$ cat src/rtl/rs232_cmd_pkg.sv
// Shared constants, FSM state type and helpers for the RS232 debug command decoder.
package rs232_cmd_pkg;

  localparam logic [7:0] HDR   = 8'hA5;
  localparam logic [7:0] OP_WR = 8'h01;
  localparam logic [7:0] OP_RD = 8'h02;
  localparam logic [7:0] ACK   = 8'h06;
  localparam logic [7:0] NAK   = 8'h15;

  typedef enum logic [2:0] {
    ST_IDLE,
    ST_GET_OP,
    ST_GET_ADDR,
    ST_GET_DATA,
    ST_GET_SUM,
    ST_EXEC,
    ST_RESP
  } state_e;

  function automatic logic [7:0] sat_inc8(input logic [7:0] v);
    return (v == 8'hFF) ? v : v + 8'd1;
  endfunction

endpackage

$ cat src/rtl/cmd_interval_timer.sv
// Down-counting interval timer: load a value, count to zero, report expiry while at zero.
module cmd_interval_timer #(
  parameter int unsigned W = 8
) (
  input  logic         clk,
  input  logic         rst,
  input  logic         load,
  input  logic         count,
  input  logic [W-1:0] load_val,
  output logic         expired
);

  logic [W-1:0] cnt_q, cnt_d;

  always_comb begin
    cnt_d = cnt_q;
    if (load) begin
      cnt_d = load_val;
    end else if (count && (cnt_q != '0)) begin
      cnt_d = cnt_q - W'(1);
    end
  end

  always_ff @(posedge clk) begin
    if (rst) begin
      cnt_q <= '0;
    end else begin
      cnt_q <= cnt_d;
    end
  end

  assign expired = (cnt_q == '0);

endmodule

$ cat src/rtl/rs232_cmd_decoder.sv
// Parses framed read/write packets from the RS232 receiver, owns the debug register
// bank and error counter, and issues one response byte per packet to the transmitter.
module rs232_cmd_decoder
  import rs232_cmd_pkg::*;
#(
  parameter int unsigned NREGS   = 16,
  parameter int unsigned ADDR_W  = 4,
  parameter int unsigned TIMEOUT = 4096,
  parameter int unsigned TX_GAP  = 64
) (
  input  logic                 CLK,
  input  logic                 RST,
  input  logic [7:0]           RXByte,
  input  logic                 RXStrobe,
  output logic [7:0]           TXByte,
  output logic                 TXStrobe,
  output logic [8*NREGS-1:0]   RegFile,
  output logic                 WriteStrobe,
  output logic [ADDR_W-1:0]    WriteAddr,
  output logic [7:0]           ErrCount
);

  localparam int unsigned TO_W  = $clog2(TIMEOUT + 1);
  localparam int unsigned GAP_W = $clog2(TX_GAP + 1);

  state_e              state_q, state_d;
  logic [7:0]          op_q, op_d, addr_q, addr_d, data_q, data_d, sum_q, sum_d;
  logic [7:0]          regs_q [NREGS];
  logic [7:0]          regs_d [NREGS];
  logic [7:0]          tx_byte_q, tx_byte_d, err_cnt_q, err_cnt_d;
  logic                tx_strobe_q, tx_strobe_d, wr_strobe_q, wr_strobe_d;
  logic [ADDR_W-1:0]   wr_addr_q, wr_addr_d, idx;
  logic                in_get, to_load, to_expired, gap_load, gap_expired;
  logic                sum_ok, op_ok, addr_ok;

  assign in_get   = (state_q == ST_GET_OP) || (state_q == ST_GET_ADDR) ||
                    (state_q == ST_GET_DATA) || (state_q == ST_GET_SUM);
  assign to_load  = RXStrobe && (in_get || ((state_q == ST_IDLE) && (RXByte == HDR)));
  assign gap_load = (state_q == ST_EXEC);
  assign idx      = addr_q[ADDR_W-1:0];
  assign sum_ok   = (sum_q == (op_q ^ addr_q ^ ((op_q == OP_WR) ? data_q : 8'h00)));
  assign op_ok    = (op_q == OP_WR) || (op_q == OP_RD);
  assign addr_ok  = ({1'b0, addr_q} < 9'(NREGS));

  // Loaded with N-1 so expiry lands after exactly N cycles in the waiting state.
  cmd_interval_timer #(.W(TO_W)) u_byte_timeout (
    .clk(CLK), .rst(RST), .load(to_load), .count(1'b1),
    .load_val(TO_W'(TIMEOUT - 1)), .expired(to_expired)
  );

  cmd_interval_timer #(.W(GAP_W)) u_tx_gap (
    .clk(CLK), .rst(RST), .load(gap_load), .count(1'b1),
    .load_val(GAP_W'(TX_GAP - 1)), .expired(gap_expired)
  );

  always_comb begin
    state_d     = state_q;
    op_d        = op_q;
    addr_d      = addr_q;
    data_d      = data_q;
    sum_d       = sum_q;
    regs_d      = regs_q;
    tx_byte_d   = tx_byte_q;
    tx_strobe_d = 1'b0;
    wr_strobe_d = 1'b0;
    wr_addr_d   = wr_addr_q;
    err_cnt_d   = err_cnt_q;
    case (state_q)
      ST_IDLE:     if (RXStrobe && (RXByte == HDR)) state_d = ST_GET_OP;
      ST_GET_OP:   if (RXStrobe) begin op_d = RXByte; state_d = ST_GET_ADDR; end
      ST_GET_ADDR: if (RXStrobe) begin
        addr_d  = RXByte;
        state_d = (op_q == OP_WR) ? ST_GET_DATA : ST_GET_SUM;
      end
      ST_GET_DATA: if (RXStrobe) begin data_d = RXByte; state_d = ST_GET_SUM; end
      ST_GET_SUM:  if (RXStrobe) begin sum_d = RXByte; state_d = ST_EXEC; end
      ST_EXEC: begin
        tx_strobe_d = 1'b1;
        state_d     = ST_RESP;
        if (sum_ok && op_ok && addr_ok) begin
          if (op_q == OP_WR) begin
            regs_d[idx] = data_q;
            wr_strobe_d = 1'b1;
            wr_addr_d   = idx;
            tx_byte_d   = ACK;
          end else begin
            tx_byte_d   = regs_q[idx];
          end
        end else begin
          tx_byte_d = NAK;
          err_cnt_d = sat_inc8(err_cnt_q);
        end
      end
      ST_RESP:     if (gap_expired) state_d = ST_IDLE;
      default:     state_d = ST_IDLE;
    endcase
    // A byte arriving on the expiry cycle takes priority over the timeout.
    if (in_get && !RXStrobe && to_expired) begin
      state_d   = ST_IDLE;
      err_cnt_d = sat_inc8(err_cnt_q);
    end
  end

  always_ff @(posedge CLK) begin
    if (RST) begin
      state_q     <= ST_IDLE;
      op_q        <= '0;
      addr_q      <= '0;
      data_q      <= '0;
      sum_q       <= '0;
      regs_q      <= '{default: '0};
      tx_byte_q   <= '0;
      tx_strobe_q <= 1'b0;
      wr_strobe_q <= 1'b0;
      wr_addr_q   <= '0;
      err_cnt_q   <= '0;
    end else begin
      state_q     <= state_d;
      op_q        <= op_d;
      addr_q      <= addr_d;
      data_q      <= data_d;
      sum_q       <= sum_d;
      regs_q      <= regs_d;
      tx_byte_q   <= tx_byte_d;
      tx_strobe_q <= tx_strobe_d;
      wr_strobe_q <= wr_strobe_d;
      wr_addr_q   <= wr_addr_d;
      err_cnt_q   <= err_cnt_d;
    end
  end

  always_comb begin
    RegFile = '0;
    for (int unsigned i = 0; i < NREGS; i++) begin
      RegFile[8*i +: 8] = regs_q[i];
    end
  end

  assign TXByte      = tx_byte_q;
  assign TXStrobe    = tx_strobe_q;
  assign WriteStrobe = wr_strobe_q;
  assign WriteAddr   = wr_addr_q;
  assign ErrCount    = err_cnt_q;

endmodule

$ cat config.mk
export PLATFORM = ihp-sg13g2
export DESIGN_NAME = rs232_cmd_decoder
export DESIGN_NICKNAME = d
export VERILOG_FILES = /design/src/rtl/rs232_cmd_pkg.sv /design/src/rtl/cmd_interval_timer.sv /design/src/rtl/rs232_cmd_decoder.sv
export SDC_FILE = /design/constraint.sdc
export NUM_CORES = 1
export LEC_CHECK = 0
export ABC_AREA = 1
export BUFFER_PORTS_ARGS = -buffer_cell sg13g2_buf_1
export CELL_PAD_IN_SITES_DETAIL_PLACEMENT = 0
export CELL_PAD_IN_SITES_GLOBAL_PLACEMENT = 1
export CORE_UTILIZATION = 45
export DETAILED_ROUTE_END_ITERATION = 8
export HOLD_SLACK_MARGIN = 0.03
export PLACE_DENSITY = 0.88
export SLEW_MARGIN = 20
export SYNTH_ARGS = -nofsm -noshare
export SYNTH_HDL_FRONTEND = slang
export SYNTH_SLANG_ARGS = --single-unit
$ cat constraint.sdc
create_clock -name CLK -period 1.9 [get_ports CLK]
set_input_delay 0.095 -clock CLK [delete_from_list [all_inputs] [get_ports CLK]]
set_output_delay 0.095 -clock CLK [all_outputs]
set_load 0.005 [all_outputs]
==> out/metrics.csv, run 1 <==
stage;metric;value;unit
synth;Seq cells post-synth;205;
synth;Post-Syn Area;20650;um^2
sta;Final Cycle Share;0.9715;
finish;final standard cell utilization of the core;0.5776;
global_route;via count of the first global-routing pass;10380;
synth;most repeated cell in the gate-level netlist after synthesis;sg13g2_nand2_1;
sta;number of pins exceeding their max-slew limit in the final report;0;
cts;total CTS buffers;31;
routing;vias per cell;5.505;
floorplan;initial core utilization;0.4567;
floorplan;placeable core region;45210;um^2
placement;weighted congestion at the end of routability-driven global placement;0.4928;
job;reported max-cap violation count;0;
finish;final layout net count;1996;
synth;Post-Syn Instances;1494;
global_route;initial antenna violation count;0;
routing;routed wire length;50370;um
pwr;leakage power;1320;nW
routing;via total after detailed routing;10930;
cts;H-tree Lvls;2;
routing;wire length on Metal4;2409;um
routing;Avg WL per Cell;25.36;um
routing;remaining design rule violation count;0;
cts;clock tree root driver cell;sg13g2_buf_8;
floorplan;DIE HEIGHT;249.2;um
floorplan;row count;56;
synth;library cells used by synthesis;34;
routing;sum of Metal3 wire segment lengths after detailed routing;21500;um
sta;Fmax achieved;0.5418;GHz
synth;sequential area share after synthesis;0.4864;
sta;headroom to the max-slew limit;0.8846;
finish;multi-input combinational cell area;9145;um^2
worst_setup_path;worst path arrival time;2.03;ns
placement;number of placed instances, taps included;1921;
finish;number of inserted filler cells in the final layout;2568;
placement;count of port buffers added during placement;160;
routing;Initial DRC Count;750;
worst_setup_path;CP Data Required Time;2.09;ns
synth;Yosys top cell by area;sg13g2_dfrbpq_1;
sta;Max Clock Skew;0.007037;ns
cts;worst-skew pair later-pin latency;0.31;ns
worst_setup_path;category of the critical setup timing path;reg2reg;
sta;RSZ-0062 raised after global routing;true;
sta;Period minus WS final;1.846;ns
synth;number of warnings printed during yosys synthesis;1;
synth;Main synth FF type;sg13g2_dfrbpq_1;
synth;largest cells by area after synthesis;sg13g2_dfrbpq_1 (49%), sg13g2_nand2_1 (15%), sg13g2_inv_1 (4.7%);
routing;first drt pass iteration count;4;
worst_setup_path;Worst setup SP type;register;
floorplan;area of the die;62100;um^2
cts;register clock-pin slew on the reported worst setup and hold paths;0.03;ns
global_route;pin count of the biggest net entering global routing;9;
status;outcome;complete, no violations;
sta;worst-margin pin slew;0.2893;ns
synth;mean area per synthesized cell;13.82;um^2
cts;CTS tree;built;
global_route;overall fraction of global-route tracks in use;0.1041;
sta;accumulated negative setup slack;0;ns
routing;count of nets left with antenna violations after detail routing;0;
routing;Metal2 Wirelength;26450;um
pwr;Worst IR Drop VDD;12.54;mV
finish;fraction of final layout cells sized beyond drive strength 1;0.1269;
pwr;overall power after layout;11.73;mW
pwr;total power density per cell area;449.0;nW/um^2
global_route;sum of overflow across all layers after global routing;0;
floorplan;total I/O pin count;161;
cts;Sinks on Clock Net;205;
worst_setup_path;capturing element type of the critical path;register;
cts;Max Root-Sink Buffers;3;
hold_path;hold crit path type;in2reg;
placement;Final HPWL DP;39390;um
sta;Setup violations, final;0;
synth;most common library cells after synthesis;sg13g2_nand2_1 (413), sg13g2_dfrbpq_1 (205), sg13g2_inv_1 (180), sg13g2_a21oi_1 (98), sg13g2_nor2b_1 (98);
floorplan;tap cells;0;
sta;pins over their fanout limit;0;
finish;Ant. Diodes;0;
sta;final hold violations;0;
worst_setup_path;critical-path maximum fanout;8;
finish;number of standard cells in the final layout excluding fillers;1986;
global_route;first-pass GRT wire length;74820;um
finish;flip-flop and latch area;10060;um^2
synth;proportion of netlist area held by the largest area contributor;0.4864;
finish;synth-to-layout area growth;26.48;%
floorplan;Die W;249.2;um
==> cells by family after synthesis <==
logic type                synth area share
and+or+nand+nor                     0.3048
buffers and inverters              0.08569
other                            0.0003515
xor gates and xnor gates           0.01547
AOI/OAI and AO/OA                   0.1073
DFF                                 0.4864
==> final cells by class <==
class | instances | share of cell area
clock buffer | 34 | 0.05405
multi-input combinational | 1022 | 0.3502
timing repair buffer | 338 | 0.1155
tie | 205 | 0.05697
inverter | 182 | 0.03821
sequential | 205 | 0.3850
==> stage by stage <==
step	setup WS, ns	hold WS [ns]	instance area [um^2]
floorplan	0.2578	0.2359	22130
global placement	0.05193	0.2675	23720
detailed placement	0.01032	0.2712	23720
CTS	0.03386	0.05014	25170
global route	-0.07364	0.07151	26110
finish	0.05418	0.07129	26110
==> worst paths after layout <==
path / startpoint / end / slack, ns / cells past startpoint
max: op_q[6] / RegFile[44] / 0.05 / 16
min: RXByte[7] / addr_q[7] / 0.07 / 3
max reg2reg: op_q[6] / RegFile[44] / 0.05 / 16
min reg2reg: u_tx_gap.cnt_q[6] / u_tx_gap.cnt_q[6] / 0.28 / 2
==> registers in the layout (all words and copies together), names as in the netlist, 4 cells and up <==
register and flops:
data_q 8, WriteAddr 4, ErrCount 8, TXByte 8, u_byte_timeout.cnt_q 13, op_q 8, sum_q 8, u_tx_gap.cnt_q 7
RegFile 128, addr_q 8
==> critical path, stage by stage (launching register included) <==
cell and delay [ns]:
sg13g2_dfrbpq_2 0.20, sg13g2_nor2_2 0.07, sg13g2_nand2_2 0.07, sg13g2_buf_1 0.09, sg13g2_nor2_2 0.10, sg13g2_nand3_1 0.15
sg13g2_nand2_2 0.06, sg13g2_xnor2_1 0.09, sg13g2_nand3_1 0.12, sg13g2_nor3_2 0.15, sg13g2_buf_8 0.13, sg13g2_buf_1 0.08
sg13g2_nand2_2 0.11, sg13g2_nor2_2 0.10, sg13g2_buf_8 0.10, sg13g2_nor2_1 0.05, sg13g2_nor2_2 0.05
==> routing by layer <==
layer | vias up | share of wire | global-route usage
Metal2 | 4949 | 0.53 | 0.2644
Metal5 | - | 0.00032 | 0
Metal1 | 5648 | - | -
Metal3 | 332 | 0.43 | 0.1607
Metal4 | 4 | 0.048 | 0.001754
==> layout by cell type, fill, tap and decap left out, types with 4 or more instances in the layout <==
cell	n
sg13g2_nor2_2	90
sg13g2_tiehi	205
sg13g2_nor3_1	12
sg13g2_dfrbpq_1	198
sg13g2_buf_16	28
sg13g2_nand2_1	371
sg13g2_nor2_1	56
sg13g2_nor2b_1	96
sg13g2_buf_4	12
sg13g2_nand2_2	54
sg13g2_o21ai_1	58
sg13g2_nand2b_1	5
sg13g2_buf_8	33
sg13g2_nand3_1	61
sg13g2_xor2_1	4
sg13g2_a22oi_1	65
sg13g2_nand3b_1	4
sg13g2_dfrbpq_2	7
sg13g2_a21o_1	4
sg13g2_xnor2_1	18
sg13g2_nor4_1	5
sg13g2_buf_2	15
sg13g2_inv_1	180
sg13g2_nor3_2	7
sg13g2_buf_1	283
sg13g2_a21oi_1	98
==> power breakdown <==
group	total (mW)	internal, mW	switching (mW)
registers	6.38	6.24	0.143
clock network	3.66	2.36	1.30
logic	1.68	0.586	1.09
==> what timing repair did <==
item / in CTS / in global routing
hold buffers: 1 / 0
pin swaps: 1 / 67
gates resized for setup: 0 / 115
setup endpoints to repair: 1 / 132
endpoints found under the hold margin: 3 / 0
setup buffers: 1 / 29
Power figures use the tool's default switching activity.
==> run 2, diff against run 1 <==
Settings changed: BUFFER_PORTS_ARGS -buffer_cell sg13g2_buf_1 to -buffer_cell sg13g2_buf_2.
==> out/metrics.csv, run 2 (synthesis gave the netlist of run 1 again) <==
stage;metric;value;unit
global_route;layer with the highest usage after global routing;Metal2;
job;reported max-cap violation count;0;
finish;fraction of final layout cells sized beyond drive strength 1;0.2189;
global_route;initial antenna violation count;0;
cts;worst-skew pair later-pin latency;0.31;ns
floorplan;total I/O pin count;161;
finish;Ant. Diodes;0;
finish;flip-flop count of the largest register after layout;128;
sta;Final Cycle Share;1.002;
sta;headroom to the max-slew limit;0.8247;
global_route;Metal3 Resource Use GR;0.1617;
status;violations in the final reports;negative setup slack;
cts;Max Root-Sink Buffers;3;
global_route;via count of the first global-routing pass;10440;
cts;register clock-pin slew on the reported worst setup and hold paths;0.03;ns
global_route;first-pass GRT wire length;75020;um
worst_setup_path;Worst path slowest cell;sg13g2_dfrbpq_2;
sta;pins over their fanout limit;0;
pwr;part of the total power dissipated in sequential elements;0.544;
routing;via total after detailed routing;10800;
routing;vias per cell;5.420;
routing;count of nets left with antenna violations after detail routing;0;
placement;count of port buffers added during placement;160;
worst_setup_path;CP Data Required Time;2.09;ns
finish;leading cell type in the layout, fill and taps excluded;sg13g2_nand2_1;
worst_setup_path;Most common cell on crit path;sg13g2_nor2_2;
worst_setup_path;worst path arrival time;2.09;ns
pwr;net switching power of the design;2.529;mW
floorplan;Die W;249.2;um
pwr;Int Pwr;9.215;mW
finish;most used cells in the layout excluding fill and tap cells;sg13g2_nand2_1 (355), sg13g2_tiehi (205), sg13g2_dfrbpq_1 (197), sg13g2_inv_1 (180), sg13g2_buf_2 (179);
sta;Fmax achieved;0.5252;GHz
global_route;sum of overflow across all layers after global routing;0;
pwr;combinational cell fraction of total power;0.147;
placement;weighted congestion at the end of routability-driven global placement;0.4877;
routing;Avg WL per Cell;25.29;um
cts;Sinks on Clock Net;205;
global_route;global-route Metal4 utilization;0.002034;
cts;H-tree Lvls;2;
worst_setup_path;Worst setup SP type;register;
floorplan;area of the die;62100;um^2
global_route;Metal2 GRT Util;0.2663;
finish;final standard cell utilization of the core;0.5872;
cts;total CTS buffers;31;
floorplan;placeable core region;45210;um^2
routing;routed wire length;50370;um
pwr;Net Sw Frac;0.2153;
cts;CTS tree;built;
hold_path;hold crit path type;in2reg;
worst_setup_path;critical-path maximum fanout;8;
sta;worst setup margin;-0.003994;ns
routing;first drt pass iteration count;5;
pwr;portion of total power attributed to the clock network;0.309;
placement;Placed Area;24020;um^2
sta;RSZ-0062 raised after global routing;true;
floorplan;DIE HEIGHT;249.2;um
worst_setup_path;FF-to-FF Start;op_q[0];
sta;Max Clock Skew;0.01056;ns
routing;Initial DRC Count;708;
sta;Setup violations, final;1;
worst_setup_path;launching element of the worst setup path;op_q[0];
floorplan;tap cells;0;
cts;clock tree root driver cell;sg13g2_buf_8;
sta;number of pins exceeding their max-slew limit in the final report;0;
worst_setup_path;capturing element type of the critical path;register;
sta;final hold violations;0;
floorplan;initial core utilization;0.4567;
status;outcome;finished, violations left;
global_route;pin count of the biggest net entering global routing;9;
finish;synth-to-layout area growth;28.59;%
routing;remaining design rule violation count;0;
finish;final design area excluding fillers;26550;um^2
floorplan;row count;56;
sta;Period minus WS final;1.904;ns
hold_path;Hold Crit Start;RXByte[2];
finish;number of inserted filler cells in the final layout;2564;
worst_setup_path;category of the critical setup timing path;reg2reg;
worst_setup_path;peak per-stage delay on the critical path;0.21;ns
pwr;total power density per cell area;442.3;nW/um^2
worst_setup_path;cell chain of the critical path;inv_4 -> nor2_2 -> nand2_2 -> buf_2 -> nor3_2 -> nor2_2 -> nor2_1 -> nand2_1 -> nor2_2 -> nand3_1 -> nor3_2 -> buf_8 -> buf_16 -> nand2_2 -> nor2_2 -> buf_8 -> nand2_2 -> nor2b_2;
placement;Final HPWL DP;39480;um
pwr;Worst IR Drop VDD;10.14;mV
finish;final layout net count;2002;
sta;worst-margin pin slew;0.4397;ns
global_route;overall fraction of global-route tracks in use;0.1048;
pwr;leakage power;1305;nW
==> run 2: what timing repair did <==
item | 4_1_cts | 5_1_grt
endpoints found under the setup margin | 27 | 131
gates cloned | 0 | 0
hold buffers | 4 | 0
pin swaps | 3 | 63
setup buffers | 6 | 27
resized for setup | 3 | 138
hold endpoints to repair | 10 | 0
==> run 2: final timing paths <==
| kind | end | slack (ns) | depth (start not counted) |
|---|---|---|---|
| hold / removal | sum_q[2] | 0.05 | 3 |
| setup reg to reg | RegFile[21] | -0.004 | 18 |
| setup / recovery | RegFile[21] | -0.004 | 18 |
| hold reg to reg | u_tx_gap.cnt_q[6] | 0.28 | 2 |
==> run 2: final cells by class <==
cell class              count  area [um^2]  area share
inverters                 182        997.9     0.03758
flip-flops and latches    205        10060      0.3788
tie cells                 205         1488     0.05603
multi-input cells        1022         9235      0.3478
clock buffers              34         1412     0.05316
repair buffers            344         3362      0.1266
==> run 2: through the flow <==
step                setup TNS (ns)  hold slack, ns  power [mW]  cells  setup slack [ns]
floorplan                        0          0.2359       7.543   1698            0.2578
global placement                 0          0.2663       7.977   1922           0.03564
detailed placement        -0.07981          0.2762       8.020   1922          -0.01756
CTS                              0         0.03340       11.64   1966          0.006223
global route                -8.195         0.03961       12.18   1992           -0.1133
finish                   -0.003994         0.05015       11.74   1992         -0.003994
==> run 2: metal layers <==
| metal | up-vias | routed length, um | share of wire |
|---|---|---|---|
| Metal2 | 4846 | 26900 | 0.53 |
| Metal1 | 5672 | - | - |
| Metal5 | - | 21 | 0.00042 |
| Metal4 | 9 | 2044 | 0.041 |
| Metal3 | 269 | 21410 | 0.42 |
==> run 2: worst max-delay path, delay by kind of cell (launching register included) <==
| kind | cells | cell delay, ns |
|---|---|---|
| simple gates | 13 | 1.12 |
| buf+inv | 5 | 0.46 |
| flops | 1 | 0.21 |
==> run 2: power groups by stage <==
stage / Clock, mW / Combinational [mW] / Sequential, mW
final: 3.62 / 1.73 / 6.39
after global routing: 3.82 / 1.95 / 6.41
after CTS: 3.66 / 1.60 / 6.38
after detailed placement: 0 / 1.59 / 6.43
after global placement: 0 / 1.55 / 6.42
after floorplan: 0 / 1.17 / 6.37
==> run 3, diff against run 2 <==
Settings changed: CORE_UTILIZATION 45 to 30, PLACE_DENSITY 0.88 to 0.64, SLEW_MARGIN 20 to 30.
==> out/metrics.csv, run 3 (synthesis gave the netlist of run 1 again) <==
stage;metric;value;unit
status;outcome;complete, no violations;
worst_setup_path;Worst path slowest cell;sg13g2_dfrbpq_2;
worst_setup_path;Worst setup SP type;register;
global_route;sum of overflow across all layers after global routing;0;
global_route;Metal3 Resource Use GR;0.1303;
finish;fraction of final layout cells sized beyond drive strength 1;0.2258;
floorplan;placeable core region;68360;um^2
floorplan;area of the die;88410;um^2
cts;total CTS buffers;31;
sta;Final Cycle Share;0.9618;
job;reported max-cap violation count;0;
routing;remaining design rule violation count;0;
cts;H-tree Lvls;2;
worst_setup_path;cell family with most CP delay;simple AND/OR/NAND/NOR gates;
cts;Max Root-Sink Buffers;3;
cts;Sinks on Clock Net;205;
global_route;Metal2 GRT Util;0.1937;
pwr;Worst IR Drop VDD;19.73;mV
pwr;portion of total power attributed to the clock network;0.313;
cts;worst-skew pair later-pin latency;0.31;ns
worst_setup_path;critical-path maximum fanout;8;
global_route;global-route Metal4 utilization;0.001784;
finish;flip-flop count of the largest register after layout;128;
pwr;part of the total power dissipated in sequential elements;0.544;
routing;via total after detailed routing;10520;
placement;Final HPWL DP;43400;um
pwr;net switching power of the design;2.558;mW
sta;worst-margin pin slew;0.3281;ns
sta;final hold violations;0;
worst_setup_path;FF-to-FF Start;op_q[7];
worst_setup_path;category of the critical setup timing path;reg2reg;
finish;final layout net count;2003;
global_route;via count of the first global-routing pass;10730;
sta;Setup violations, final;0;
finish;synth-to-layout area growth;29.72;%
sta;Fin Hold WS;0.06194;ns
hold_path;Hold Crit Start;RXByte[4];
finish;multi-input combinational cell area;9261;um^2
worst_setup_path;cell chain of the critical path;nor2_2 -> nand2_2 -> nor2_2 -> nand3_1 -> nand2_2 -> xnor2_1 -> nand3_1 -> nor3_2 -> buf_8 -> buf_8 -> nand2_2 -> nor2_2 -> buf_8 -> nor2_1 -> nor2_2;
routing;first drt pass iteration count;5;
sta;number of pins exceeding their max-slew limit in the final report;0;
floorplan;total I/O pin count;161;
hold_path;hold crit path type;in2reg;
worst_setup_path;Bufs and invs on worst path;3;
finish;final standard cell utilization of the core;0.3918;
hold_path;hold path depth;3;
sta;headroom to the max-slew limit;0.8691;
global_route;overall fraction of global-route tracks in use;0.07991;
finish;number of inserted filler cells in the final layout;4451;
worst_setup_path;cells on worst reg2reg path;15;
routing;Avg WL per Cell;27.64;um
worst_setup_path;capturing element type of the critical path;register;
sta;Max Clock Skew;0.008808;ns
floorplan;row count;69;
hold_path;hold worst-path end;addr_q[4];
cts;CTS tree;built;
floorplan;Die W;297.3;um
global_route;initial antenna violation count;0;
pwr;Net Sw Frac;0.2177;
worst_setup_path;r2r setup slk;0.07;ns
pwr;Int Pwr;9.189;mW
pwr;leakage power;2726;nW
sta;Period minus WS final;1.827;ns
placement;count of port buffers added during placement;160;
sta;Fmax achieved;0.5472;GHz
finish;most used cells in the layout excluding fill and tap cells;sg13g2_nand2_1 (323), sg13g2_tiehi (205), sg13g2_dfrbpq_1 (199), sg13g2_inv_1 (180), sg13g2_buf_2 (176);
worst_setup_path;peak per-stage delay on the critical path;0.20;ns
cts;clock tree root driver cell;sg13g2_buf_8;
sta;accumulated negative setup slack;0;ns
floorplan;tap cells;0;
pwr;total power density per cell area;438.7;nW/um^2
worst_setup_path;R2R Path End;RegFile[62];
worst_setup_path;CP Data Required Time;2.09;ns
floorplan;initial core utilization;0.3021;
finish;flip-flop and latch area;10050;um^2
global_route;layer with the highest usage after global routing;Metal2;
routing;vias per cell;5.279;
finish;leading cell type in the layout, fill and taps excluded;sg13g2_nand2_1;
pwr;combinational cell fraction of total power;0.143;
finish;Ant. Diodes;0;
sta;pins over their fanout limit;0;
global_route;pin count of the biggest net entering global routing;9;
worst_setup_path;Most common cell on crit path;sg13g2_nor2_2;
worst_setup_path;worst path arrival time;2.01;ns
placement;number of placed instances, taps included;1923;
cts;register clock-pin slew on the reported worst setup and hold paths;0.03;ns
sta;RSZ-0062 raised after global routing;true;
routing;count of nets left with antenna violations after detail routing;0;
routing;Initial DRC Count;523;
finish;number of standard cells in the final layout excluding fillers;1993;
placement;weighted congestion at the end of routability-driven global placement;0.4826;
routing;routed wire length;55100;um
floorplan;DIE HEIGHT;297.3;um
global_route;first-pass GRT wire length;80590;um
[run 3: cell count changes in the layout (fill, tap and decap cells not counted), moves of 8 or more]
cell            before  now
sg13g2_nor2_2       89   77
sg13g2_buf_1       127  117
sg13g2_nand2_2      70  102
sg13g2_nor2b_1      88   96
sg13g2_buf_8        31   42
sg13g2_nor2b_2      10    2
sg13g2_nand2_1     355  323
sg13g2_nor2_1       57   69
[run 3: area by class of cell]
cell class | instances | share of cell area
Multi-Input combinational cell | 1022 | 0.3458
Sequential cell | 205 | 0.3754
Clock buffer | 34 | 0.05270
Tie cell | 205 | 0.05555
Inverter | 182 | 0.03726
Timing Repair Buffer | 345 | 0.1334
[run 3: how the worst max path moves through the flow]
| stage | start | end | slack (ns) | depth (start not counted) |
|---|---|---|---|---|
| after CTS | op_q[6] | RegFile[121] | 0.02 | 16 |
| after global placement | op_q[6] | RegFile[49] | 0.03 | 15 |
| after global routing | op_q[6] | RegFile[62] | -0.08 | 15 |
| after detailed placement | op_q[6] | RegFile[53] | 0.002 | 14 |
| final | op_q[7] | RegFile[62] | 0.07 | 15 |
| after floorplan | op_q[0] | RegFile[56] | 0.26 | 16 |
[run 3: power groups by stage]
stage | clock network (mW) | logic, mW | registers [mW]
after floorplan | 0 | 1.17 | 6.37
after global placement | 0 | 1.61 | 6.43
after detailed placement | 0 | 1.61 | 6.44
after CTS | 3.75 | 1.63 | 6.38
after global routing | 3.90 | 1.92 | 6.41
final | 3.68 | 1.68 | 6.39
[run 3: what timing repair did]
action,in CTS,in global routing
hold buffers,8,0
gates resized for setup,0,157
hold endpoints to repair,18,0
endpoints found under the setup margin,18,134
pin swaps,2,34
setup buffers,3,25
[run 3: tightest hold or removal path, delay by kind of cell]
kind                   cells  cell delay [ns]
buffers and inverters      1             0.10
AOI/OAI and AO/OA          2             0.14
[run 3: layer usage]
metal / up-vias / wire (um)
Metal1: 5674 / -
Metal2: 4680 / 29040
Metal3: 166 / 24380
Metal4: 2 / 1642
Metal5: - / 39
[run 3: stage by stage]
step	power [mW]	setup WS, ns	cell area [um^2]
after floorplan	7.543	0.2578	22130
after global placement	8.041	0.02729	24160
after detailed placement	8.048	0.001953	24160
after CTS	11.76	0.01995	25740
after global routing	12.24	-0.08344	26780
final	11.75	0.07262	26780
